## src/rtl/grant_arb_pkg.sv

```systemverilog
// rtl/grant_arb_pkg.sv - shared constants and beat classification for grant_locking_rr_arbiter
//
// Contents:
//   GNT_PUT_DATA  built-in grant type that carries a multi-beat data message
//   GNT_DATA      non-built-in grant type that carries a multi-beat data message
//   STAT_W        width of each per-channel completion counter
//   is_multibeat  classifies a beat from its is_builtin flag and g_type
package grant_arb_pkg;

    localparam logic [3:0] GNT_PUT_DATA = 4'h5;
    localparam logic [3:0] GNT_DATA     = 4'h0;
    localparam int         STAT_W       = 16;

    function automatic logic is_multibeat(input logic is_builtin, input logic [3:0] g_type);
        return (is_builtin && (g_type == GNT_PUT_DATA)) ||
               (!is_builtin && (g_type == GNT_DATA));
    endfunction

endpackage

```

## src/rtl/rr_pick.sv

```systemverilog
// rtl/rr_pick.sv - cyclic priority pick starting after the last granted channel
//
// Parameters:
//   N_IN   number of channels
//   SEL_W  width of the channel index
// Ports:
//   valid       per-channel request vector
//   last_grant  channel granted most recently; the scan starts one past it
//   index       first valid channel in cyclic order, or N_IN-1 when none is valid
module rr_pick #(
    parameter int N_IN  = 2,
    parameter int SEL_W = 1
) (
    input  logic [N_IN-1:0]  valid,
    input  logic [SEL_W-1:0] last_grant,
    output logic [SEL_W-1:0] index
);

    // Walk the cyclic order from farthest to nearest so the nearest valid
    // channel after last_grant is the final (winning) assignment.
    always_comb begin
        index = SEL_W'(N_IN - 1);
        for (int k = N_IN; k >= 1; k--) begin
            if (valid[(int'(last_grant) + k) % N_IN]) begin
                index = SEL_W'((int'(last_grant) + k) % N_IN);
            end
        end
    end

endmodule

```

## src/rtl/grant_locking_rr_arbiter.sv

```systemverilog
// rtl/grant_locking_rr_arbiter.sv - round-robin grant arbiter that locks onto multi-beat messages
//
// Optional feature macro: GRANT_ARB_STATS_EN (per-channel completion counters)
//
// Parameters:
//   N_IN       number of input channels (2..8)
//   PAYLOAD_W  opaque payload width, passed through unmodified
//   BEATS      beats per multi-beat message (power of two, 2..16)
// Ports:
//   clk, reset                    clock; synchronous active-high reset
//   in_valid/in_ready             per-channel handshake
//   in_is_builtin/in_g_type       per-channel beat type (g_type of channel i at [4i+3:4i])
//   in_payload                    per-channel payload (channel i at [PAYLOAD_W*i +: PAYLOAD_W])
//   out_valid/out_ready           output handshake
//   out_is_builtin/out_g_type/out_payload  fields of the routed channel
//   out_chosen                    index of the routed channel
//   out_locked                    a multi-beat message is in progress
//   stat_clr, stat_grant_cnt      (GRANT_ARB_STATS_EN only) clear and 16-bit saturating
//                                 per-channel message completion counts
module grant_locking_rr_arbiter
    import grant_arb_pkg::*;
#(
    parameter int N_IN      = 2,
    parameter int PAYLOAD_W = 70,
    parameter int BEATS     = 8
) (
    input  logic                      clk,
    input  logic                      reset,
    input  logic [N_IN-1:0]           in_valid,
    output logic [N_IN-1:0]           in_ready,
    input  logic [N_IN-1:0]           in_is_builtin,
    input  logic [4*N_IN-1:0]         in_g_type,
    input  logic [PAYLOAD_W*N_IN-1:0] in_payload,
    output logic                      out_valid,
    input  logic                      out_ready,
    output logic                      out_is_builtin,
    output logic [3:0]                out_g_type,
    output logic [PAYLOAD_W-1:0]      out_payload,
    output logic [((N_IN > 1) ? $clog2(N_IN) : 1)-1:0] out_chosen,
    output logic                      out_locked
`ifdef GRANT_ARB_STATS_EN
    ,
    input  logic                      stat_clr,
    output logic [STAT_W*N_IN-1:0]    stat_grant_cnt
`endif
);

    localparam int SEL_W = (N_IN > 1) ? $clog2(N_IN) : 1;
    localparam int CNT_W = $clog2(BEATS);

    logic [CNT_W-1:0] beat_cnt;
    logic [SEL_W-1:0] lock_id;
    logic [SEL_W-1:0] last_grant;
    logic [SEL_W-1:0] pick_idx;
    logic             fire;
    logic             multibeat;

    rr_pick #(
        .N_IN  (N_IN),
        .SEL_W (SEL_W)
    ) u_pick (
        .valid      (in_valid),
        .last_grant (last_grant),
        .index      (pick_idx)
    );

    assign out_locked = (beat_cnt != '0);
    assign out_chosen = out_locked ? lock_id : pick_idx;

    assign out_valid      = in_valid[out_chosen];
    assign out_is_builtin = in_is_builtin[out_chosen];
    assign out_g_type     = in_g_type[int'(out_chosen)*4 +: 4];
    assign out_payload    = in_payload[int'(out_chosen)*PAYLOAD_W +: PAYLOAD_W];

    assign fire      = out_valid && out_ready;
    assign multibeat = is_multibeat(out_is_builtin, out_g_type);

    always_comb begin
        in_ready = '0;
        for (int i = 0; i < N_IN; i++) begin
            in_ready[i] = out_ready && (out_chosen == SEL_W'(i));
        end
    end

    // beat_cnt is CNT_W bits wide and BEATS is a power of two, so the
    // increment wraps from BEATS-1 to 0 on its own, releasing the lock.
    always_ff @(posedge clk) begin
        if (reset) begin
            beat_cnt   <= '0;
            lock_id    <= '0;
            last_grant <= SEL_W'(N_IN - 1);
        end else if (fire) begin
            last_grant <= out_chosen;
            if (multibeat) begin
                beat_cnt <= beat_cnt + 1'b1;
                if (beat_cnt == '0) begin
                    lock_id <= out_chosen;
                end
            end
        end
    end

`ifdef GRANT_ARB_STATS_EN
    logic [STAT_W-1:0] stat_cnt [N_IN];
    logic              completion;

    // A message completes on any single-beat fire or on the last beat of a
    // multi-beat message.
    assign completion = fire && (!multibeat || (beat_cnt == CNT_W'(BEATS - 1)));

    always_ff @(posedge clk) begin
        for (int i = 0; i < N_IN; i++) begin
            if (reset || stat_clr) begin
                stat_cnt[i] <= '0;
            end else if (completion && (out_chosen == SEL_W'(i)) && (stat_cnt[i] != '1)) begin
                stat_cnt[i] <= stat_cnt[i] + 1'b1;
            end
        end
    end

    always_comb begin
        stat_grant_cnt = '0;
        for (int i = 0; i < N_IN; i++) begin
            stat_grant_cnt[i*STAT_W +: STAT_W] = stat_cnt[i];
        end
    end
`endif

endmodule

```

## config.mk

```make
export PLATFORM = asap7
export DESIGN_NAME = grant_locking_rr_arbiter
export DESIGN_NICKNAME = d
export VERILOG_FILES = /design/src/rtl/grant_arb_pkg.sv /design/src/rtl/rr_pick.sv /design/src/rtl/grant_locking_rr_arbiter.sv
export SDC_FILE = /design/constraint.sdc
export NUM_CORES = 1
export LEC_CHECK = 0
export BUFFER_PORTS_ARGS = -buffer_cell BUFx2_ASAP7_75t_R
export CORE_UTILIZATION = 30
export CORNER = BC
export DETAILED_ROUTE_END_ITERATION = 6
export GPL_ROUTABILITY_DRIVEN = 1
export PLACE_DENSITY = 0.76
export SYNTH_ARGS = -nofsm -noshare
export SYNTH_HDL_FRONTEND = slang
export SYNTH_SLANG_ARGS = --single-unit
export TNS_END_PERCENT = 5
```

## constraint.sdc

```tcl
# times in ps, capacitances in fF
create_clock -name clk -period 600 [get_ports clk]
set_input_delay 120 -clock clk [delete_from_list [all_inputs] [get_ports clk]]
set_output_delay 120 -clock clk [all_outputs]
set_load 5 [all_outputs]
```

# After elaboration in Yosys (flattened, before gate mapping)
# Index checks and enable logic that the tools add are counted.
dict set report op_classes {
  n_mul 1
  n_reduce_logical 12
  order_cmp 3
  shifts 2
  bitwise 3
  mux 13
  n_eq_ne 1
  addsub 3
}
# cell count
set op_table {}
lappend op_table {{$shiftx 140x9->70} 1}
lappend op_table {{$mux 1} 13}
lappend op_table {{$shiftx 8x4->4} 1}
lappend op_table {{$mul 1x6->7 const B} 1}
lappend op_table {{$lt 2x3->1 const B} 2}
lappend op_table {{$logic_and 1x1->1} 5}
lappend op_table {{$eq 4x3->1 const B} 1}
lappend op_table {{$logic_not 4->1} 1}
lappend op_table {{$add 3x1->3 const B} 1}
lappend op_table {{$logic_not 3->1} 1}
lappend op_table {{$reduce_and 3->1} 1}
lappend op_table {{$reduce_bool 3->1} 1}
lappend op_table {{$add 1x1->1 const B} 2}
lappend op_table {{$and 1x1->1 const A} 2}
lappend op_table {{$lt 1x2->1 const B} 1}
lappend op_table {{$reduce_and 2->1} 1}
lappend op_table {{$logic_not 1->1} 1}
lappend op_table {{$logic_or 1x1->1} 1}
lappend op_table {{$not 1->1} 1}
dict set report totals {
  in_bits 155
  word_cells 41
  reg_bits 5
  output_inout_bits 80
}

# Longest topological paths before layout
# Gate-level depths: netlist (run 1).
dict set report logic_depth {
  word_depth 14
  mapped_depth 9
  ltp_nobuf 8
}

# Cells and area by module
# From an unflattened synthesis (run 1), not the netlist that was laid out.
dict set report hier_totals {
  cells_unflattened 212
  area_unflattened_um2 19.989
}
# mod area_each_um2 seq_area_each_um2 instances cells_each
set modules_own_cells {}
lappend modules_own_cells {grant_locking_rr_arbiter 19.814 1.458 1 210}
lappend modules_own_cells {rr_pick 0.175 0.000 1 2}

# Worst setup path before layout (run 1)
# OpenSTA, ideal clock, no wires.
dict set report synth_path {
  path_kind {input to output}
  from {in in_valid[1]}
  to {out out_payload[56]}
  setup_slack_ps 222.7
  path_stages 7
  n_path_buf 3
  arrival_time_ps 257.3
  required_time_ps 480.0
  path_cell_list {AND2x2 > OR3x1 > BUFx6f > NAND2x2 > BUFx2 > BUFx3 > AO21x1}
}
dict set report synth_between {
  elab_chain_cells 8
  elab_cells_between_ends 11
  classes_between {mul: 1; shift: 1; mux: 9}
}
# element line_no
set synth_lines {}
lappend synth_lines {{start, declared} grant_locking_rr_arbiter.sv:29} ;# input logic [N_IN-1:0] in_valid,
lappend synth_lines {{$mux 1 (implied by the code) (3 in a row)} rr_pick.sv:24} ;# if (valid[(int'(last_grant) + k) % N_IN]) begin
lappend synth_lines {{$mux 1} rr_pick.sv:24}
lappend synth_lines {{$mux 1 (*)} rr_pick.sv:24}
lappend synth_lines {{$mux 1 (*)} grant_locking_rr_arbiter.sv:68} ;# assign out_chosen = out_locked ? lock_id : pick_idx;
lappend synth_lines {{$mul 1x6->7 (*)} grant_locking_rr_arbiter.sv:73} ;# assign out_payload = in_payload[int'(out_chosen)*PAYLOAD_W +: PAYLOAD_W];
lappend synth_lines {{$shiftx 140x9->70 (*)} grant_locking_rr_arbiter.sv:73}
lappend synth_lines {{end, declared} grant_locking_rr_arbiter.sv:38} ;# output logic [PAYLOAD_W-1:0] out_payload,
# Mark *: on every way between the ends. The rest lies on a longest branch, timed or not. The select of a mux whose other input is x is not followed.

# Final worst setup path (run 1)
dict set report layout_path {
  from {in in_valid[1]}
  to {out out_g_type[3]}
}
dict set report layout_between {
  elab_chain_cells 7
  elab_cells_between_ends 10
  classes_between {shift: 1; mux: 9}
}
# element line_no
set layout_lines {}
lappend layout_lines {{$mux 1 (implied by the code) (3 in a row)} rr_pick.sv:24}
lappend layout_lines {{$mux 1} rr_pick.sv:24}
lappend layout_lines {{$mux 1 (*)} rr_pick.sv:24}
lappend layout_lines {{$mux 1 (*)} grant_locking_rr_arbiter.sv:68}
lappend layout_lines {{$shiftx 8x4->4 (*)} grant_locking_rr_arbiter.sv:72} ;# assign out_g_type = in_g_type[int'(out_chosen)*4 +: 4];
lappend layout_lines {{end, declared} grant_locking_rr_arbiter.sv:37} ;# output logic [3:0] out_g_type,
# Marks and branches as above.

==> impl_metrics.ini, run 1 <==
[floorplanning]
ios = 235
coreArea_um2 = 70.51
rows = 31
dieWidth_um = 10.45
initial_core_util = 0.3040
fp.dieArea_um2 = 109.2
die_y_um = 10.45

[synth]
yosysSeqAreaShare = 0.06803
synth.distinct_cells = 24
syn_nets = 386
yosysTopAreaCell = AND3x1
synthSimpleGateAreaFrac = 0.4238
synthAdderAreaFrac = 0
synth_comb_area_leader = simple AND/OR/NAND/NOR gates
synthTopCellsByArea = AND3x1 33%, AO21x1 32%, BUFx2 7.5%
netlist_instances = 231
synth_compound_area_frac = 0.3993
synth_top_area_share = 0.3265
syn_area_um2 = 21.43
synthXorXnorAreaFrac = 0
synth_warnings = 1
avgSynthCellArea_um2 = 0.09278
ys_ff_latch = 5

[power_and_ir_drop]
sw_frac_of_total = 0.4883
power.total_mw = 0.1816
p_comb_frac = 0.848
leakage_nw = 24.00
p_seq_frac = 0.076
vdd.ir_drop.worst_mv = 0.7076
p_per_area_mw_per_mm2 = 4653
clkPwrFrac = 0.076
power.internal_mw = 0.09290
p_switching_mw = 0.08869

[cells_and_area]
fillCellCount = 450
nNetsFinal = 604
drive_gt1_frac = 0.5781
multi_input_area_um2 = 17.66
regArea_um2 = 1.458
utilization = 0.5536
final_cell_mix = 238 x BUFx2, 80 x AND3x1, 79 x AO21x1, 6 x INVx1
diodes = 0
final_common_cell = BUFx2
final_area_um2 = 39.03
fin_cells = 510
area_growth_pct = 82.11

[clocking]
numCtsBuffers = 3
cts_setup_buffers = 0
htreeDepth = 1
root_buffer = BUFx2
holdBufCountCts = 0
cts_tree = built
clock_path_buffers = 2
cts.sinks = 5
cts_resized = 0
clk_pin_slew_ps = 8
clock_latency_ps = 26

[drt]
dr.first_iter.drc_count = 141
via_count = 3264
wire_per_inst_um = 1.857
drc = 0
first_pass_iters = 2
vias_per_cell = 6.400
drt_wl_total_um = 947
ant_nets = 0

[timing]
finalCritPeriodShare = 0.7610
setup_viol = 0
slew_headroom = 0.3258
fin_skew_ps = 1.155
hold_viol = 0
worstMarginPinSlew_ps = 215.7
hold_ws_ps = 39.03
fin_tns_setup_ps = 0
slew_violations = 0
fmax_ghz = 2.190
setup_ws_ps = 143.4
period_needed_ps = 456.6
rsz0062_at_grt = no

[worst_setup_path]
crit_path_end_kind = output port
crit_arrival_ps = 337
crit_type = input pin to output port
reg2regPathDepth = 8
critPathLaunchType = input pin
crit_path_max_fanout = 81
cp.required_ps = 480

[grt]
grt_pass1_wl_um = 1415
grt_pass1_vias = 3053
grt_max_degree = 82
grt_overflow = 0
grtUsageTotal = 0.09701

[min_path]
hold_path.class = register to register
hold_depth = 1

[run]
cap_violations = 0

[placement]
dp_hpwl_um = 788.4
pre_cts_ws_ps = 175.8
postPlaceCellArea_um2 = 38.74
place_inst = 506
place.gp.congestion = 0.5948
portBuffers = 234

[run_status]
status = complete, no violations
==> kinds of logic after synthesis <==
| family | count (synthesis) |
|---|---|
| flops | 5 |
| buf+inv | 33 |
| simple gates | 101 |
| compound gates | 92 |
==> critical path, stage by stage <==
cell    delay (ps)
BUFx2           14
AND2x2          15
OR3x2           27
BUFx3           34
AND3x1          33
AO21x1          16
BUFx2           20
==> worst paths after layout <==
path	start	end	slack, ps
worst max register to register	beat_cnt[0]$_SDFFE_PP0P_	lock_id$_SDFFE_PP0P_	278
worst max-delay path	in_valid[1]	out_g_type[3]	143
worst min register to register	beat_cnt[1]$_SDFFE_PP0P_	beat_cnt[1]$_SDFFE_PP0P_	39
worst min-delay path	beat_cnt[1]$_SDFFE_PP0P_	beat_cnt[1]$_SDFFE_PP0P_	39
==> registers in the layout, summed over array words and instances, names as in the netlist <==
| register | count |
|---|---|
| lock_id | 1 |
| last_grant | 1 |
| beat_cnt | 3 |
==> metal layers <==
layer	track usage	part of all wire	wire [µm]	up-vias
M1	-	-	-	1282
M2	0.1955	0.31	296	1545
M3	0.1684	0.41	390	297
M4	0.04923	0.15	138	140
M5	0.06845	0.13	122	0
M6	0	0	0	0
M7	0	0	0	-
==> synth_stat cells <==
| cell type | number |
|---|---|
| INVx3 | 2 |
| BUFx3 | 2 |
| OAI21x1 | 3 |
| AND3x1 | 80 |
| INVx1 | 6 |
| NAND2x1 | 3 |
| DFFHQNx1 | 5 |
| OA21x2 | 4 |
| AO22x1 | 1 |
| NAND3x1 | 1 |
| BUFx6f | 1 |
| NOR2x1 | 3 |
| AOI211x1 | 1 |
| BUFx2 | 22 |
| AND2x2 | 2 |
| AO31x2 | 1 |
| AO21x1 | 79 |
| AND5x1 | 1 |
| OR2x2 | 1 |
| OA211x2 | 2 |
| AND3x2 | 2 |
| AOI21x1 | 1 |
| NAND2x2 | 2 |
| OR3x1 | 6 |
==> power groups by stage <==
stage / Sequential, mW / Clock, mW / Combinational (mW)
finish: 0.0138 / 0.0138 / 0.154
global route: 0.0138 / 0.0145 / 0.158
CTS: 0.0138 / 0.0139 / 0.154
detailed placement: 0.0141 / 0 / 0.154
global placement: 0.0140 / 0 / 0.153
floorplan: 0.0140 / 0 / 0.100
==> cell type report <==
| class | instances | share of cell area |
|---|---|---|
| Clock buffer | 4 | 0.007471 |
| Timing Repair Buffer | 238 | 0.4460 |
| Tap cell | 62 | 0.04632 |
| Inverter | 8 | 0.01046 |
| Sequential cell | 5 | 0.03736 |
| Multi-Input combinational cell | 193 | 0.4524 |
No activity file was read; power rests on OpenSTA's default activity.
==> inputs of run 2 (changes only) <==
--- a/config.mk
+++ b/config.mk
@@ -10,7 +10,7 @@
 export CORNER = BC
 export DETAILED_ROUTE_END_ITERATION = 6
 export GPL_ROUTABILITY_DRIVEN = 1
-export PLACE_DENSITY = 0.76
+export PLACE_DENSITY = 0.79
 export SYNTH_ARGS = -nofsm -noshare
 export SYNTH_HDL_FRONTEND = slang
 export SYNTH_SLANG_ARGS = --single-unit
==> constraint.sdc (replaced) <==
# times in ps, capacitances in fF
create_clock -name clk -period 395 [get_ports clk]
set_input_delay 79 -clock clk [delete_from_list [all_inputs] [get_ports clk]]
set_output_delay 79 -clock clk [all_outputs]
set_load 5 [all_outputs]
==> run 2 against run 1 <==
  * Worst setup slack lost 89 ps
  * Clock skew fell by 0.21 ps
  * Clock power is 54% higher
  * Die area stayed put
  * Sequential cell count unchanged
  * Non-clock buffer count increased by 1
  * Design area increased by 0.37%
  * Sequential share of layout area about the same
  * Register-to-register slack worse by 140 ps
  * Clock-buffer cell count unchanged
  * Core utilization grew 0.21 points
  * First-iteration DRC count shrank 23%
==> impl_metrics.ini, run 2 (synthesis gave the netlist of run 1 again) <==
[run_status]
status = complete, no violations

[worst_setup_path]
cp.required_ps = 316
crit_arrival_ps = 262
critPathSlowestCell = DFFHQNx1
crit_type = register to output port
critPathLaunchType = register
max_stage_delay_ps = 47
r2r_start = beat_cnt[0]$_SDFFE_PP0P_
crit_path_max_fanout = 79
crit_chain = AND3x2, INVx3, OR3x2, NAND2x2, BUFx6f, AO21x1, BUFx2
crit_start = beat_cnt[0]$_SDFFE_PP0P_
crit_path_end_kind = output port

[floorplanning]
coreArea_um2 = 70.51
dieWidth_um = 10.45
die_y_um = 10.45
initial_core_util = 0.3040
ios = 235
rows = 31
fp.dieArea_um2 = 109.2

[clocking]
root_buffer = BUFx2
holdBufCountCts = 0
cts_tree = built
clock_latency_ps = 26
clock_path_buffers = 2
cts_resized = 0
cts.sinks = 5
clk_pin_slew_ps = 9
numCtsBuffers = 3
htreeDepth = 1
cts_setup_buffers = 0

[placement]
portBuffers = 234
place_inst = 507
place.gp.congestion = 0.5920
dp_hpwl_um = 777.6

[grt]
grt_max_degree = 80
grt_overflow = 0
grtUsageTotal = 0.09620
grt_pass1_vias = 3100
grt_pass1_wl_um = 1411

[timing]
finalCritPeriodShare = 0.8625
fin_tns_setup_ps = 0
worstMarginPinSlew_ps = 126.6
period_needed_ps = 340.7
hold_viol = 0
setup_viol = 0
fin_skew_ps = 0.9468
rsz0062_at_grt = no
slew_violations = 0
fmax_ghz = 2.935
slew_headroom = 0.6043

[cells_and_area]
reg_top3 = beat_cnt x3, last_grant x1, lock_id x1
diodes = 0
largest_register_ffs = 3
final_cell_mix = 238 x BUFx2, 80 x AND3x1, 79 x AO21x1, 6 x INVx1
fillCellCount = 425
largest-register = beat_cnt
final_common_cell = BUFx2
nNetsFinal = 605
area_growth_pct = 82.79
fin_cells = 511
drive_gt1_frac = 0.5791

[drt]
ant_nets = 0
wl_m4_um = 138
wire_per_inst_um = 1.816
drc = 0
first_pass_iters = 3
drt_wl_total_um = 928
vias_per_cell = 6.288
drt-m2-wl_um = 300
via_count = 3213
dr.first_iter.drc_count = 108
wl_m3_um = 377

[power_and_ir_drop]
vdd.ir_drop.worst_mv = 1.323
p_switching_mw = 0.1348
p_per_area_mw_per_mm2 = 7006
p_seq_frac = 0.076
sw_frac_of_total = 0.4911
power.internal_mw = 0.1396
p_comb_frac = 0.847
leakage_nw = 24.22
clkPwrFrac = 0.077

[min_path]
hold_path.class = register to register
hold_start = beat_cnt[1]$_SDFFE_PP0P_

[run]
cap_violations = 0
run 2: cell types whose count changed in the layout (fill, tap and decap cells not counted), sizes merged:
cell  delta
BUF      +1
run 2: critical path, delay by kind of cell (launching register included):
| family | cells | cell delay (ps) |
|---|---|---|
| buffers and inverters | 3 | 57 |
| AO/OA/AOI/OAI | 1 | 25 |
| AND/OR/NAND/NOR | 3 | 70 |
| flip-flops | 1 | 47 |
run 2: through the flow:
stage | util | hold WS [ps] | worst slack (ps) | cell area, µm² | power (mW)
6_report | 0.5556 | 41.64 | 54.32 | 39.18 | 0.2745
3_5_place_dp | 0.5515 | 40.60 | 78.23 | 38.88 | 0.2540
3_3_place_gp | 0.5515 | 38.68 | 79.67 | 38.88 | 0.2528
5_1_grt | 0.5556 | 42.46 | 60.77 | 39.18 | 0.2824
2_1_floorplan | - | 36.99 | 99.74 | 21.43 | 0.1739
4_1_cts | 0.5556 | 40.84 | 73.04 | 39.18 | 0.2750
run 2: layout make-up:
cell class / instances / area, µm² / share of cell area
inverters: 8 / 0.4082 / 0.01042
flip-flops and latches: 5 / 1.458 / 0.03722
multi-input cells: 193 / 17.66 / 0.4507
well taps: 62 / 1.808 / 0.04615
clock buffers: 4 / 0.2916 / 0.007443
repair buffers: 239 / 17.55 / 0.4481
run 2: path summary, 6_finish.rpt:
kind / to / slack (ps) / depth (start not counted)
max: out_payload[28] / 54 / 7
min: beat_cnt[1]$_SDFFE_PP0P_ / 42 / 1
max reg2reg: beat_cnt[2]$_SDFFE_PP0P_ / 134 / 8
min reg2reg: beat_cnt[1]$_SDFFE_PP0P_ / 42 / 1
run 2: per-layer routing:
| metal | part of all wire | GRT usage | up-vias |
|---|---|---|---|
| M7 | 0 | 0 | - |
| M4 | 0.15 | 0.05437 | 133 |
| M6 | 0 | 0 | 0 |
| M2 | 0.32 | 0.1895 | 1511 |
| M5 | 0.12 | 0.05621 | 0 |
| M1 | - | - | 1284 |
| M3 | 0.41 | 0.1752 | 285 |
run 2: power groups by stage:
| stage | Combinational [mW] | Sequential (mW) | Clock (mW) |
|---|---|---|---|
| 4_1_cts | 0.233 | 0.0209 | 0.0211 |
| 2_1_floorplan | 0.153 | 0.0213 | 0 |
| 6_report | 0.232 | 0.0209 | 0.0212 |
| 3_3_place_gp | 0.231 | 0.0213 | 0 |
| 3_5_place_dp | 0.233 | 0.0214 | 0 |
| 5_1_grt | 0.240 | 0.0209 | 0.0219 |
==> inputs of run 3 (changes only) <==
--- a/config.mk
+++ b/config.mk
@@ -6,12 +6,14 @@
 export NUM_CORES = 1
 export LEC_CHECK = 0
 export BUFFER_PORTS_ARGS = -buffer_cell BUFx2_ASAP7_75t_R
-export CORE_UTILIZATION = 30
+export CORE_UTILIZATION = 29
 export CORNER = BC
 export DETAILED_ROUTE_END_ITERATION = 6
 export GPL_ROUTABILITY_DRIVEN = 1
 export PLACE_DENSITY = 0.79
 export SYNTH_ARGS = -nofsm -noshare
 export SYNTH_HDL_FRONTEND = slang
+export SYNTH_HIERARCHICAL = 1
+export SYNTH_MINIMUM_KEEP_SIZE = 0
 export SYNTH_SLANG_ARGS = --single-unit
 export TNS_END_PERCENT = 5
==> run 3 against run 2 <==
  * Global-route usage rose by 0.32 points
  * Critical path depth up 2
  * Fmax decreased by 5.4%
  * Sequential power shrank 3%
==> impl_metrics.ini, run 3 <==
[run_status]
status = complete, no violations

[synth]
synth.distinct_cells = 22
syn_nets = 367
synthSimpleGateAreaFrac = 0.4267
yosysMostFrequentCell = AND2x2
synthAdderAreaFrac = 0
ys_async_sr_fraction = 0
avgSynthCellArea_um2 = 0.09429
yosysTopAreaCell = AND2x2
synth_compound_area_frac = 0.4055
ys_ff_latch = 5
ys.flop_type = DFFHQNx1
yosys-top-cells-count = 78 x AND2x2, 76 x AO21x1, 16 x BUFx2
yosysSeqAreaShare = 0.07294
synth_comb_area_leader = simple AND/OR/NAND/NOR gates
netlist_instances = 212
synthXorXnorAreaFrac = 0.01678
synth_top_area_share = 0.3414
synth_warnings = 33
syn_area_um2 = 19.99
synthTopCellsByArea = AND2x2 34%, AO21x1 33%, DFFHQNx1 7.3%

[floorplanning]
initial_core_util = 0.2987
fp.dieArea_um2 = 106.1
die_y_um = 10.30
rows = 30
ios = 235
coreArea_um2 = 66.92
dieWidth_um = 10.30

[timing]
setup_viol = 0
slew_violations = 0
fin_tns_setup_ps = 0
hold_viol = 0
period_needed_ps = 360.1
fmax_ghz = 2.777
fin_skew_ps = 1.041
slew_headroom = 0.6542
finalCritPeriodShare = 0.9117
rsz0062_at_grt = no
worstMarginPinSlew_ps = 110.7

[clocking]
numCtsBuffers = 3
cts_setup_buffers = 0
clock_path_buffers = 2
cts.sinks = 5
cts_tree = built
cts_resized = 0
root_buffer = BUFx2
clock_latency_ps = 27
clk_pin_slew_ps = 10
holdBufCountCts = 0
htreeDepth = 1

[power_and_ir_drop]
vdd.ir_drop.worst_mv = 1.132
leakage_nw = 24.59
p_per_area_mw_per_mm2 = 6207

[worst_setup_path]
crit_type = input pin to output port
reg2regPathDepth = 10
crit_arrival_ps = 281
r2r_setup_slack_ps = 135
cp.required_ps = 316
r2r_start = last_grant$_SDFFE_PP1P_
crit_path_max_fanout = 56
critPathLaunchType = input pin
crit_path_end_kind = output port
r2r_end = beat_cnt[0]$_SDFFE_PP0P_

[cells_and_area]
final_cell_mix = 238 x BUFx2, 78 x AND2x2, 76 x AO21x1, 6 x INVx1
reg_top3 = beat_cnt x3, last_grant x1, lock_id x1
diodes = 0
drive_gt1_frac = 0.7489
final_area_um2 = 38.39
largest_register_ffs = 3
fin_cells = 498
final_common_cell = BUFx2
area_growth_pct = 92.05
nNetsFinal = 594
largest-register = beat_cnt

[grt]
grt_overflow = 0
grt_pass1_wl_um = 1395
grtUsageTotal = 0.09937
grt_max_degree = 57
grt_pass1_vias = 2907

[placement]
place_inst = 494
dp_hpwl_um = 787.1
postPlaceCellArea_um2 = 38.10
portBuffers = 234
place.gp.congestion = 0.5841

[min_path]
hold_path.class = register to register
hold_start = lock_id$_SDFFE_PP0P_
hold_depth = 3
min_to = lock_id$_SDFFE_PP0P_

[drt]
ant_nets = 0
wire_per_inst_um = 1.783
dr.first_iter.drc_count = 96
drc = 0
first_pass_iters = 2
vias_per_cell = 5.819
via_count = 2898
drt_wl_total_um = 888

[run]
cap_violations = 0
run 3: critical path, cell delays in order:
cell	delay, ps
BUFx2	15
INVx2	6
OAI21x1	10
AND4x1	28
AOI21x1	15
BUFx3	37
AND2x2	32
AO21x1	16
BUFx2	20
run 3: area by class of cell:
type,count,area [µm²]
Fill cell,429,28.53
Timing Repair Buffer,238,17.53
Multi-Input combinational cell,183,16.97
Tap cell,60,1.750
Sequential cell,5,1.458
Inverter,8,0.3937
Clock buffer,4,0.2916
run 3: metal layers:
| metal | vias to the layer above | GRT usage | routed length (µm) |
|---|---|---|---|
| M1 | 1166 | - | - |
| M2 | 1322 | 0.1866 | 276 |
| M3 | 288 | 0.1799 | 356 |
| M4 | 122 | 0.06250 | 153 |
| M5 | 0 | 0.06269 | 102 |
| M6 | 0 | 0 | 0 |
| M7 | - | 0 | 0 |
run 3: through the flow:
stage	power (mW)	util	hold WS, ps	worst slack (ps)
3_5_place_dp	0.2177	0.5693	49.06	46.85
2_1_floorplan	0.1429	-	46.96	74.69
4_1_cts	0.2393	0.5736	49.54	46.98
5_1_grt	0.2457	0.5736	51.44	31.17
6_report	0.2383	0.5736	49.46	34.87
3_3_place_gp	0.2167	0.5693	48.68	48.60
run 3: logic make-up (layout without fill, tap and decap cells):
logic type	after synthesis	count (layout)
AO/OA/AOI/OAI	87	87
flip-flops	5	5
AND/OR/NAND/NOR	94	94
buffers and inverters	24	250
XOR/XNOR	2	2
run 3: power breakdown:
| part | switching, mW | internal, mW |
|---|---|---|
| clock network | 0.00854 | 0.0133 |
| registers | 0.000415 | 0.0198 |
| logic | 0.102 | 0.0947 |
run 3: how the worst max path moves through the flow:
stage               slack (ps)         endpoint  cells past startpoint   startpoint
detailed placement          47  out_payload[40]                      9  in_valid[1]
CTS                         47  out_payload[40]                      9  in_valid[1]
global placement            49  out_payload[61]                      9  in_valid[1]
finish                      35  out_payload[57]                      9  in_valid[1]
floorplan                   75    out_g_type[0]                      8  in_valid[1]
global route                31  out_payload[57]                      9  in_valid[1]
